===== src/rtl/cjb_logic_unit_arbiter_v_pkg.sv =====
//==============================================================================
// cjb_logic_unit_arbiter_v_pkg : shared state/function encodings and flag helper
// Revision: 1.0
//==============================================================================
`default_nettype none

package cjb_logic_unit_arbiter_v_pkg;

  localparam logic [1:0] ST_IDLE = 2'b00;
  localparam logic [1:0] ST_EXEC = 2'b01;
  localparam logic [1:0] ST_DONE = 2'b10;

  localparam logic [1:0] FS_XOR   = 2'b00;
  localparam logic [1:0] FS_AND   = 2'b01;
  localparam logic [1:0] FS_OR    = 2'b10;
  localparam logic [1:0] FS_PASSX = 2'b11;

  // Logic ops never carry or overflow, so only N and Z are live
  function automatic logic [3:0] cnvz_of(input logic [7:0] r);
    return {1'b0, r[7], 1'b0, (r == 8'h00)};
  endfunction

endpackage

`default_nettype wire


===== src/rtl/cjb_8bit_logic_unit_v.sv =====
//==============================================================================
// cjb_8bit_logic_unit_v : combinational 8-bit XOR/AND/OR/pass-X unit
// Revision: 1.0
//==============================================================================
`default_nettype none

module cjb_8bit_logic_unit_v
  import cjb_logic_unit_arbiter_v_pkg::*;
(
  input  logic [1:0] func_sel,
  input  logic [7:0] operand_x,
  input  logic [7:0] operand_y,
  input  logic [1:0] const_k,
  output logic [7:0] result
);

  // Const_K is reserved on this unit; the arbiter ties it off
  logic unused_const_k;
  assign unused_const_k = ^const_k;

  always_comb begin
    result = operand_x;
    case (func_sel)
      FS_XOR:   result = operand_x ^ operand_y;
      FS_AND:   result = operand_x & operand_y;
      FS_OR:    result = operand_x | operand_y;
      FS_PASSX: result = operand_x;
      default:  result = operand_x;
    endcase
  end

endmodule

`default_nettype wire


===== src/rtl/cjb_logic_unit_arbiter_v.sv =====
//==============================================================================
// cjb_logic_unit_arbiter_v : two-requester round-robin sequencer for the logic unit
// Revision: 1.0
//==============================================================================
`default_nettype none

module cjb_logic_unit_arbiter_v
  import cjb_logic_unit_arbiter_v_pkg::*;
#(
  parameter bit FIRST_GRANT = 1'b0
) (
  input  logic       Clock,
  input  logic       Resetn,
  input  logic       Req_A,
  input  logic       Req_B,
  input  logic [1:0] Func_Sel_A,
  input  logic [1:0] Func_Sel_B,
  input  logic [7:0] Operand_X_A,
  input  logic [7:0] Operand_Y_A,
  input  logic [7:0] Operand_X_B,
  input  logic [7:0] Operand_Y_B,
  output logic [1:0] Grant,
  output logic       Ack_A,
  output logic       Ack_B,
  output logic [7:0] Result,
  output logic [3:0] Result_CNVZ,
  output logic       Busy
);

  logic [1:0] state;
  logic [1:0] grant_q;
  logic       last_grant;   // 0 = A, 1 = B
  logic [1:0] fs_q;
  logic [7:0] x_q;
  logic [7:0] y_q;
  logic [7:0] result_q;
  logic [3:0] cnvz_q;
  logic [7:0] lu_result;
  logic       win_b;

  // Contested requests go to whoever did not win last time
  assign win_b = (Req_A && Req_B) ? ~last_grant : Req_B;

  cjb_8bit_logic_unit_v u_logic_unit (
    .func_sel  (fs_q),
    .operand_x (x_q),
    .operand_y (y_q),
    .const_k   (2'b00),
    .result    (lu_result)
  );

  always_ff @(posedge Clock or negedge Resetn) begin
    if (!Resetn) begin
      state      <= ST_IDLE;
      grant_q    <= 2'b00;
      last_grant <= ~FIRST_GRANT;
      fs_q       <= 2'b00;
      x_q        <= 8'h00;
      y_q        <= 8'h00;
      result_q   <= 8'h00;
      cnvz_q     <= 4'b0000;
    end else begin
      case (state)
        ST_IDLE: begin
          if (Req_A || Req_B) begin
            state      <= ST_EXEC;
            grant_q    <= win_b ? 2'b10 : 2'b01;
            last_grant <= win_b;
            fs_q       <= win_b ? Func_Sel_B  : Func_Sel_A;
            x_q        <= win_b ? Operand_X_B : Operand_X_A;
            y_q        <= win_b ? Operand_Y_B : Operand_Y_A;
          end
        end
        ST_EXEC: begin
          result_q <= lu_result;
          cnvz_q   <= cnvz_of(lu_result);
          state    <= ST_DONE;
        end
        ST_DONE: begin
          state   <= ST_IDLE;
          grant_q <= 2'b00;
        end
        default: begin
          state   <= ST_IDLE;
          grant_q <= 2'b00;
        end
      endcase
    end
  end

  assign Grant       = grant_q;
  assign Ack_A       = (state == ST_DONE) && grant_q[0];
  assign Ack_B       = (state == ST_DONE) && grant_q[1];
  assign Busy        = (state == ST_EXEC) || (state == ST_DONE);
  assign Result      = result_q;
  assign Result_CNVZ = cnvz_q;

endmodule

`default_nettype wire

===== config.mk =====
export PLATFORM = ihp-sg13g2
export DESIGN_NAME = cjb_logic_unit_arbiter_v
export DESIGN_NICKNAME = d
export VERILOG_FILES = /design/src/rtl/cjb_logic_unit_arbiter_v_pkg.sv /design/src/rtl/cjb_8bit_logic_unit_v.sv /design/src/rtl/cjb_logic_unit_arbiter_v.sv
export SDC_FILE = /design/constraint.sdc
export NUM_CORES = 1
export LEC_CHECK = 0
export ABC_AREA = 1
export BUFFER_PORTS_ARGS = -buffer_cell sg13g2_buf_4
export CAP_MARGIN = 20
export CORE_ASPECT_RATIO = 0.9
export CORE_UTILIZATION = 47
export DETAILED_ROUTE_END_ITERATION = 12
export MAX_ROUTING_LAYER = Metal4
export PLACE_DENSITY = 0.78
export SYNTH_ARGS = -nofsm -noshare
export SYNTH_HDL_FRONTEND = slang
export SYNTH_SLANG_ARGS = --single-unit

===== constraint.sdc =====
create_clock -name Clock -period 0.8 [get_ports Clock]
set_input_delay 0.08 -clock Clock [delete_from_list [all_inputs] [get_ports Clock]]
set_output_delay 0.08 -clock Clock [all_outputs]
set_load 0.005 [all_outputs]

==> results of run 1 <==
==> stage by stage <==
step,TNS [ns],cells
floorplan,-0.3074,204
global placement,-0.8631,293
detailed placement,-1.566,293
CTS,-2.060,308
global route,-4.527,316
finish,-3.020,316
==> worst max-delay path, cell delays in order (launching register included) <==
cell and delay [ns]:
dfrbpq_2 0.23, buf_1 0.13, inv_4 0.05, a21o_1 0.11, o21ai_1 0.07, nand2_1 0.11
nor2_2 0.07, nand2_1 0.05, nand2_1 0.03
==> timing repair <==
action                                 4_1_cts  5_1_grt
setup endpoints to repair                   30       33
endpoints found under the hold margin        0        0
setup buffers                                8       11
gates resized for setup                     24       38
pin swaps                                   15       11
==> flip-flops by register name (all words and copies together) (netlist names) <==
name         flops
last_grant       1
y_q              8
Grant            2
Result_CNVZ      1
fs_q             2
state            2
Result           8
x_q              8
==> placed cells by master, fill, tap and decap left out, types with 4 or more instances in the layout <==
cell      instances
a21o_1            5
dfrbpq_1         29
xnor2_1           4
a21oi_2           4
buf_8            16
buf_4            60
nor2b_1           5
nand2_1          39
buf_1            30
nand3_1          18
nor2_1            9
inv_1            12
a21oi_1           6
nor2_2            7
o21ai_1          12
buf_2            12
nand2_2          28
==> final timing paths <==
| check | slack, ns | endpoint |
|---|---|---|
| setup / recovery | -0.16 | Result_CNVZ[0] |
| setup reg to reg | -0.16 | Result_CNVZ[0] |
| min in group asynchronous | 0.07 | y_q[0] |
| hold / removal | 0.03 | y_q[7] |
| max in group asynchronous | 0.53 | Result[2] |
| hold reg to reg | 0.30 | Result_CNVZ[0] |
==> metal layers <==
layer   vias up  wire, µm  share of wire  GRT usage
Metal1      902         -              -          -
Metal5        -         0              0          -
Metal3       44      2889           0.42     0.1174
Metal2      701      3876           0.56     0.1885
Metal4        0       175          0.025          0
==> power breakdown <==
part	total, mW	internal, mW	switching [mW]
registers	3.60	3.25	0.350
clock network	0.759	0.410	0.350
logic	3.83	2.18	1.64
==> cells by family after synthesis <==
logic type	count (synthesis)	synth area share
simple gates	107	0.2847
flops	32	0.5168
compound gates	30	0.09745
buf+inv	26	0.06519
xor+xnor	7	0.03349
other cells	1	0.002392
==> area by class of cell <==
cell class,instances,area share
clock buffers,9,0.02731
inverters,17,0.02352
multi-input cells,144,0.2868
flip-flops and latches,32,0.3289
tie cells,2,0.003035
repair buffers,112,0.3304
==> flow_summary.json, run 1 <==
{
  "worst_r2r_path_depth": 8,
  "violations": "negative setup slack",
  "timing.hold.worst_path_depth": 3,
  "port_buffers": 54,
  "ys_seq_elements": 32,
  "ys_dominant_reg_cell": "dfrbpq_1",
  "diodes": 0,
  "total_power_consumption_of_the_routed_design_mw": 8.182,
  "cts_max_level": 3,
  "netlist_top_cells_count": "nand2_1, dfrbpq_1, nand3_1",
  "place.gp.congestion": 0.6303,
  "drt.antenna.violating_nets": 0,
  "postSynthCellCount": 203,
  "max-slew-margin-rel": 0.9330,
  "detail_route.vias_per_cell": 5.212,
  "report.final.setup_viol": 33,
  "floorplan.die_area_um2": 13310,
  "post_synthesis_average_cell_area_um2": 14.94,
  "synth_top_area_share": 0.5168,
  "worstPathRequired_ns": 0.91,
  "crit_start": "fs_q[0]",
  "achievable-frequency_mhz": 1042,
  "hold_path_startpoint": "Operand_Y_B[7]",
  "placedInstanceArea_um2": 4231,
  "grt_max_degree": 9,
  "vdd_ir_drop_max_mv": 12.89,
  "io-pin-count": 57,
  "syn_area_um2": 3034,
  "routed_wl_um": 6942,
  "holdWs_ns": 0.03374,
  "floorplan.core_area_um2": 6033,
  "rows": 19,
  "initial_utilization": 0.5029,
  "critical_path.startpoint_type": "flop",
  "critical_path_arrival_ns": 1.07,
  "synthToLayoutAreaGrowth_pct": 57.66,
  "dr_total_vias": 1647,
  "hold_path.class": "in -> reg",
  "clock_sinks": 32,
  "grt_setup_unrepaired": "true",
  "place.detailed.hpwl_um": 5268,
  "routed_wl_per_cell_um": 21.97,
  "postCtsHoldBufs": 0,
  "clock_skew_ns": 0.004235,
  "groute.usage.overall": 0.1034,
  "post_synthesis_cell_type_with_the_largest_combined_area": "dfrbpq_1",
  "drv.max_cap_violation_count": 0,
  "timing.final.hold_violations": 0,
  "power.density_cell_area_nw_per_um2": 1711,
  "cts-buffers-inserted": 9,
  "timing.setup.critical_path_class": "reg -> reg",
  "number_of_pins_exceeding_their_max_slew_limit_in_the_final_report": 0,
  "utilization": 0.7928,
  "yosysUniqueCellTypes": 21,
  "reg2reg_from": "fs_q[0]",
  "drt_pass1_iterations": 4,
  "worstSkewPairLatency_ns": 0.22,
  "final_period_util": 1.200,
  "period_minus_slack_ns": 0.9597,
  "yosys.cell_count.top_type": "nand2_1",
  "grt.overflow.total": 0,
  "initial_antenna_violation_count": 0,
  "wire_length_of_the_first_global_routing_pass_um": 10810,
  "sequential_cell_area_um2": 1573,
  "tap_cells": 0,
  "endpoint_kind": "flop",
  "fillCellCount": 254,
  "power.leakage_nw": 125.7,
  "drive_above_1_share": 0.4399,
  "final.setup.worst_slack_ns": -0.1597,
  "place_worst_setup_slack_ns": -0.1285,
  "drv_fanout": 0,
  "drt_first_iter_violations": 56,
  "status": "finished, violations left",
  "remaining_drc_errors": 0,
  "tightest_slew_ns": 0.1681,
  "yosys-top-cells-area": "dfrbpq_1, nand2_1, nand3_1, o21ai_1, nand2_2",
  "clock_transition_time_at_the_flip_flop_clock_pins_of_the_worst_setup_and_hold_paths_ns": 0.04,
  "clock_path_buffers": 2,
  "final_net_count": 358,
  "fin_area_um2": 4783,
  "cp_max_fo": 6,
  "synth_warnings": 1,
  "vertical_extent_of_the_die_um": 111.2,
  "fp.dieW_um": 119.7,
  "cts_tree": "built",
  "multiInputGateArea_um2": 1372,
  "clock_tree.root_cell": "buf_4",
  "synth_sequential_area_ratio": 0.5168,
  "grt_pass1_vias": 1757
}
No activity file was read; power rests on OpenSTA's default activity.
==> run 2: changes to the inputs <==
- ABC_AREA: 1 -> default
- CORE_UTILIZATION: 47 -> 52
- PLACE_DENSITY: 0.78 -> 0.81
- clock period: 0.8 -> 0.95 ns (I/O delays scaled with it)
==> run 2 against run 1 <==
The run still ends with negative setup slack unresolved. Worst setup slack improved by 0.15 ns. Critical path type unchanged. Core utilization decreased by 7.2 points. Clock skew decreased by 0.0024 ns. Largest cell class is now flip-flops and latches. Global-route usage increased by 0.096 points. Sequential power decreased by 13%. Total power down 24%. Clock power is 16% lower.
==> flow_summary.json, run 2 <==
{
  "status": "finished, violations left",
  "violations": "negative setup slack",
  "hold_path.class": "in -> reg",
  "final_net_count": 310,
  "grt_max_degree": 9,
  "grt_pass1_vias": 1702,
  "vdd_ir_drop_max_mv": 10.42,
  "critical_path_arrival_ns": 1.05,
  "total_power_consumption_of_the_routed_design_mw": 6.239,
  "clock_skew_ns": 0.001807,
  "rows": 19,
  "drv_fanout": 0,
  "commonest_cells_after_routing_fill_and_taps_aside": "buf_4, o21ai_1, dfrbpq_1",
  "ys_dominant_reg_cell": "dfrbpq_1",
  "synth_warnings": 1,
  "period_minus_slack_ns": 0.9557,
  "utilization": 0.7213,
  "worstSkewPairLatency_ns": 0.22,
  "clock_sinks": 32,
  "floorplan.die_area_um2": 12670,
  "timing.hold.worst_path_depth": 3,
  "worstPathRequired_ns": 1.04,
  "fp.dieW_um": 116.7,
  "timing.setup.critical_path_class": "reg -> reg",
  "achievable-frequency_mhz": 1046,
  "drt.antenna.violating_nets": 0,
  "initial_antenna_violation_count": 0,
  "grt_setup_unrepaired": "true",
  "hold_path_startpoint": "Operand_Y_B[4]",
  "final_period_util": 1.006,
  "postSynthCellCount": 188,
  "endpoint_kind": "flop",
  "dr_total_vias": 1578,
  "tightest_slew_ns": 0.2204,
  "report.final.setup_viol": 1,
  "drt_pass1_iterations": 4,
  "final_common_cell": "buf_4",
  "clock_tree.root_cell": "buf_4",
  "final.setup.worst_slack_ns": -0.005715,
  "wire_length_of_the_first_global_routing_pass_um": 10560,
  "synth_sequential_area_ratio": 0.5019,
  "detail_route.vias_per_cell": 5.888,
  "place.gp.congestion": 0.6612,
  "groute.usage.overall": 0.1043,
  "finish.cell_count_without_fillers": 268,
  "cts-buffers-inserted": 9,
  "number_of_pins_exceeding_their_max_slew_limit_in_the_final_report": 0,
  "r2r_setup_slack_ns": -0.006,
  "worst_r2r_path_depth": 5,
  "io-pin-count": 57,
  "timing.hold.worst_endpoint": "y_q[4]",
  "placedInstanceArea_um2": 4008,
  "post_synthesis_average_cell_area_um2": 16.62,
  "clock_transition_time_at_the_flip_flop_clock_pins_of_the_worst_setup_and_hold_paths_ns": 0.04,
  "power.density_cell_area_nw_per_um2": 1485,
  "max-slew-margin-rel": 0.9121,
  "fin_area_um2": 4202,
  "fillCellCount": 284,
  "reg2reg_from": "x_q[2]",
  "tap_cells": 0,
  "share_comb_of_total_power": 0.396,
  "initial_utilization": 0.5363,
  "place_worst_setup_slack_ns": 0.02971,
  "post-place-cells": 258,
  "drive_above_1_share": 0.3284,
  "yosys.cell_count.top_type": "o21ai_1",
  "power.leakage_nw": 131.4,
  "routed_wl_per_cell_um": 24.86,
  "cp_max_fo": 2,
  "routed_wl_um": 6662,
  "timing.final.hold_violations": 0,
  "post_synthesis_cell_type_with_the_largest_combined_area": "dfrbpq_1",
  "floorplan.core_area_um2": 5826,
  "worst_r2r_endpoint": "Result_CNVZ[0]",
  "netlist_top_cells_count": "o21ai_1, dfrbpq_1, a22oi_1",
  "grt.overflow.total": 0,
  "clock_path_buffers": 2,
  "seq_power_share": 0.501,
  "synth_top_area_share": 0.5019,
  "power_switching_share": 0.2885,
  "vertical_extent_of_the_die_um": 108.5,
  "ys_seq_elements": 32,
  "place.detailed.hpwl_um": 5451,
  "yosysUniqueCellTypes": 30,
  "cts_tree": "built",
  "synthToLayoutAreaGrowth_pct": 34.49,
  "remaining_drc_errors": 0,
  "drt_first_iter_violations": 68,
  "cellInternalPower_mw": 4.439,
  "drv.max_cap_violation_count": 0,
  "yosys-top-cells-area": "dfrbpq_1, o21ai_1, a22oi_1, mux2_1, a221oi_1",
  "port_buffers": 54,
  "power.switching_mw": 1.800,
  "syn_area_um2": 3124,
  "diodes": 0,
  "share_clk_of_total_power": 0.103,
  "cts_max_level": 3,
  "critical_path.startpoint_type": "flop"
}
## run 2: layer usage
| metal | up-vias | track usage | routed length [µm] |
|---|---|---|---|
| Metal5 | - | - | 0 |
| Metal4 | 0 | 0.001496 | 43 |
| Metal3 | 14 | 0.1213 | 3029 |
| Metal2 | 716 | 0.1844 | 3588 |
| Metal1 | 848 | - | - |
## run 2: area by class of cell
class / count / area [µm²] / share of cell area
clock buffer: 9 / 130.6 / 0.03109
inverter: 20 / 112.5 / 0.02677
multi-input combinational: 124 / 1305 / 0.3104
sequential: 32 / 1579 / 0.3756
tie: 2 / 14.52 / 0.003454
timing repair buffer: 81 / 1061 / 0.2526
## run 2: kinds of logic after synthesis
kind of cell / share of synthesized area
flops: 0.5019
other cells: 0.002323
mux: 0.04066
buf+inv: 0.07958
simple gates: 0.1301
xor+xnor: 0.01394
compound gates: 0.2315
## run 2: per-stage QoR
stage / setup TNS (ns) / hold slack (ns)
floorplan: 0 / 0.1920
global route: -0.1095 / 0.05991
detailed placement: 0 / 0.2846
global placement: 0 / 0.2754
CTS: 0 / 0.06218
finish: -0.005715 / 0.07062
## run 2: power by group through the flow
| stage | Sequential [mW] | Clock (mW) | Combinational, mW |
|---|---|---|---|
| floorplan | 3.06 | 0 | 1.47 |
| global placement | 3.11 | 0 | 2.28 |
| detailed placement | 3.13 | 0 | 2.35 |
| CTS | 3.12 | 0.659 | 2.37 |
| global route | 3.20 | 0.716 | 2.73 |
| finish | 3.13 | 0.641 | 2.47 |
## run 2: worst max-delay path by stage
stage	start	slack, ns	end
after floorplan	x_q[1]	0.07	Result_CNVZ[0]
after global placement	x_q[2]	0.04	Result_CNVZ[0]
after detailed placement	x_q[2]	0.03	Result_CNVZ[0]
after CTS	state[0]	0.003	Busy
after global routing	x_q[1]	-0.06	Result_CNVZ[0]
final	x_q[2]	-0.006	Result_CNVZ[0]
## run 2: critical path, cell delays in order (launching register included)
cell and delay, ns:
dfrbpq_2 0.19, nor4_2 0.13, nand3_1 0.10, a221oi_1 0.18
nand3_1 0.12, o21ai_1 0.11
## run 2: timing repair
action | 4_1_cts | 5_1_grt
resized for setup | 4 | 10
pin swaps | 4 | 6
setup buffers | 0 | 1
endpoints found under the setup margin | 4 | 25
hold buffers | 0 | 0
==> run 3: changes to the inputs <==
- BUFFER_PORTS_ARGS: -buffer_cell sg13g2_buf_4 -> default
- CORE_UTILIZATION: 52 -> 58
- DONT_BUFFER_PORTS: default -> 1
- PLACE_DENSITY: 0.81 -> 0.77
==> run 3 against run 2 <==
The flow finishes with violations (negative hold slack). Clock power is essentially flat. Worst hold slack lost 0.10 ns. Count of clock-buffer cells in the layout is the same. Critical endpoint unchanged. Largest cell class unchanged.
==> flow_summary.json, run 3 (synthesis gave the netlist of run 2 again) <==
{
  "status": "finished, violations left",
  "violations": "negative hold slack",
  "total_power_consumption_of_the_routed_design_mw": 5.930,
  "final_net_count": 263,
  "drive_above_1_share": 0.1629,
  "power.switching_mw": 1.799,
  "rows": 18,
  "critical_path.startpoint_type": "flop",
  "initial_antenna_violation_count": 0,
  "final_period_util": 0.9767,
  "worstSkewPairLatency_ns": 0.22,
  "place.gp.congestion": 0.7024,
  "grt_max_degree": 33,
  "worst_r2r_path_depth": 5,
  "timing.setup.critical_path_class": "reg -> reg",
  "share_comb_of_total_power": 0.357,
  "routed_wl_per_cell_um": 29.59,
  "diodes": 0,
  "tightest_slew_ns": 0.1713,
  "io-pin-count": 57,
  "clock_sinks": 32,
  "finish.cell_count_without_fillers": 221,
  "drv.max_cap_violation_count": 0,
  "cellInternalPower_mw": 4.131,
  "cts_max_level": 3,
  "gate_family_responsible_for_the_most_delay_along_the_worst_path": "simple AND/OR/NAND/NOR gates",
  "drt_pass1_iterations": 4,
  "floorplan.die_area_um2": 11760,
  "place_worst_setup_slack_ns": -0.004185,
  "seq_power_share": 0.535,
  "final_common_cell": "o21ai_1",
  "setup_total_negative_slack_ns": 0,
  "drt.antenna.violating_nets": 0,
  "vdd_ir_drop_max_mv": 14.85,
  "commonest_cells_after_routing_fill_and_taps_aside": "o21ai_1, dfrbpq_1, a22oi_1",
  "holdWs_ns": -0.03103,
  "r2r_setup_slack_ns": 0.02,
  "remaining_drc_errors": 0,
  "worstPathRequired_ns": 1.04,
  "share_clk_of_total_power": 0.108,
  "detail_route.vias_per_cell": 7.059,
  "max-slew-margin-rel": 0.9317,
  "power.density_cell_area_nw_per_um2": 1688,
  "cts_tree": "built",
  "vertical_extent_of_the_die_um": 104.6,
  "drt_first_iter_violations": 114,
  "wire_length_of_the_first_global_routing_pass_um": 9604,
  "report.final.setup_viol": 0,
  "power.leakage_nw": 128.2,
  "clock_transition_time_at_the_flip_flop_clock_pins_of_the_worst_setup_and_hold_paths_ns": 0.04,
  "grt_busiest_layer": "Metal2",
  "grt.overflow.total": 0,
  "metal3_usage": 0.1213,
  "period_minus_slack_ns": 0.9278,
  "reg2reg_from": "x_q[0]",
  "groute.layer.metal4.usage": 0,
  "drv_fanout": 0,
  "clock_skew_ns": 0.006168,
  "grt_pass1_vias": 1407,
  "initial_utilization": 0.5979,
  "timing.critical_path.slowest_cell_delay_ns": 0.20,
  "grt_util_metal2": 0.1926,
  "power_switching_share": 0.3033,
  "critical_path_arrival_ns": 1.02,
  "endpoint_kind": "flop",
  "cp_max_fo": 3,
  "highest_delay_cell_along_the_critical_path": "dfrbpq_2",
  "cts-buffers-inserted": 9,
  "routed_wl_um": 6539,
  "worst_path_most_repeated_cell": "nand3_1",
  "number_of_pins_exceeding_their_max_slew_limit_in_the_final_report": 0,
  "floorplan.core_area_um2": 5225,
  "fillCellCount": 252,
  "clock_path_buffers": 2,
  "groute.usage.overall": 0.1063,
  "utilization": 0.6722,
  "achievable-frequency_mhz": 1078,
  "synthToLayoutAreaGrowth_pct": 12.43,
  "crit_buf_inv": 0,
  "post-place-cells": 198,
  "timing.final.hold_violations": 32,
  "port_buffers": 0,
  "hold_path.class": "in -> async",
  "final.setup.worst_slack_ns": 0.02216,
  "dr_total_vias": 1560,
  "crit_path_cell_trace": "nor4_2, nand3_1, a221oi_1, nand3_1, o21ai_1",
  "grt_setup_unrepaired": "true",
  "clock_tree.root_cell": "buf_4",
  "worst_r2r_endpoint": "Result_CNVZ[0]",
  "tap_cells": 0,
  "fp.dieW_um": 112.4,
  "place.detailed.hpwl_um": 4841
}
==> run 3: changes by cell type in the layout (fill, tap and decap cells not counted), moves of 2 or more <==
cell / previous run / this run
dfrbpq_2: 6 / 4
dlygate4sd3_1: 0 / 6
buf_2: 5 / 7
buf_4: 64 / 10
dfrbpq_1: 26 / 28
==> run 3: per-layer routing <==
metal   vias up  wire, µm
Metal5        -         0
Metal4        0       392
Metal3       79      2839
Metal2      719      3306
Metal1      762         -
==> run 3: timing repair <==
item / in CTS / in global routing
setup buffers: 0 / 8
setup endpoints to repair: 3 / 25
endpoints found under the hold margin: 33 / 37
pin swaps: 1 / 9
resized for setup: 1 / 14
hold buffers: 1 / 5
==> run 3: cell type report <==
| class | count | area, µm² | share of cell area |
|---|---|---|---|
| tie | 2 | 14.52 | 0.004132 |
| timing repair buffer | 34 | 370.1 | 0.1054 |
| inverter | 20 | 114.3 | 0.03254 |
| multi-input combinational | 124 | 1308 | 0.3724 |
| clock buffer | 9 | 130.6 | 0.03719 |
| sequential | 32 | 1575 | 0.4483 |
==> run 3: power by group through the flow <==
| stage | registers, mW | logic [mW] | clock network, mW |
|---|---|---|---|
| 2_1_floorplan | 3.06 | 1.47 | 0 |
| 3_3_place_gp | 3.15 | 1.84 | 0 |
| 3_5_place_dp | 3.19 | 1.92 | 0 |
| 4_1_cts | 3.17 | 1.94 | 0.649 |
| 5_1_grt | 3.25 | 2.35 | 0.713 |
| 6_report | 3.17 | 2.12 | 0.638 |
==> run 3: per-stage QoR <==
stage,area (µm²),hold WS (ns)
global placement,3195,0.2093
floorplan,3132,0.1920
detailed placement,3195,0.2060
global route,3513,-0.05222
finish,3513,-0.03103
CTS,3342,-0.02604
==> run 3: worst max path at each step <==
stage,end,slack (ns),start,depth (start not counted)
detailed placement,y_q[1],-0.004,state[1],5
finish,Result_CNVZ[0],0.02,x_q[0],5
CTS,Result_CNVZ[0],0.002,x_q[2],5
global placement,Result_CNVZ[0],0.04,x_q[2],5
floorplan,Result_CNVZ[0],0.07,x_q[1],5
global route,x_q[4],-0.05,state[1],5
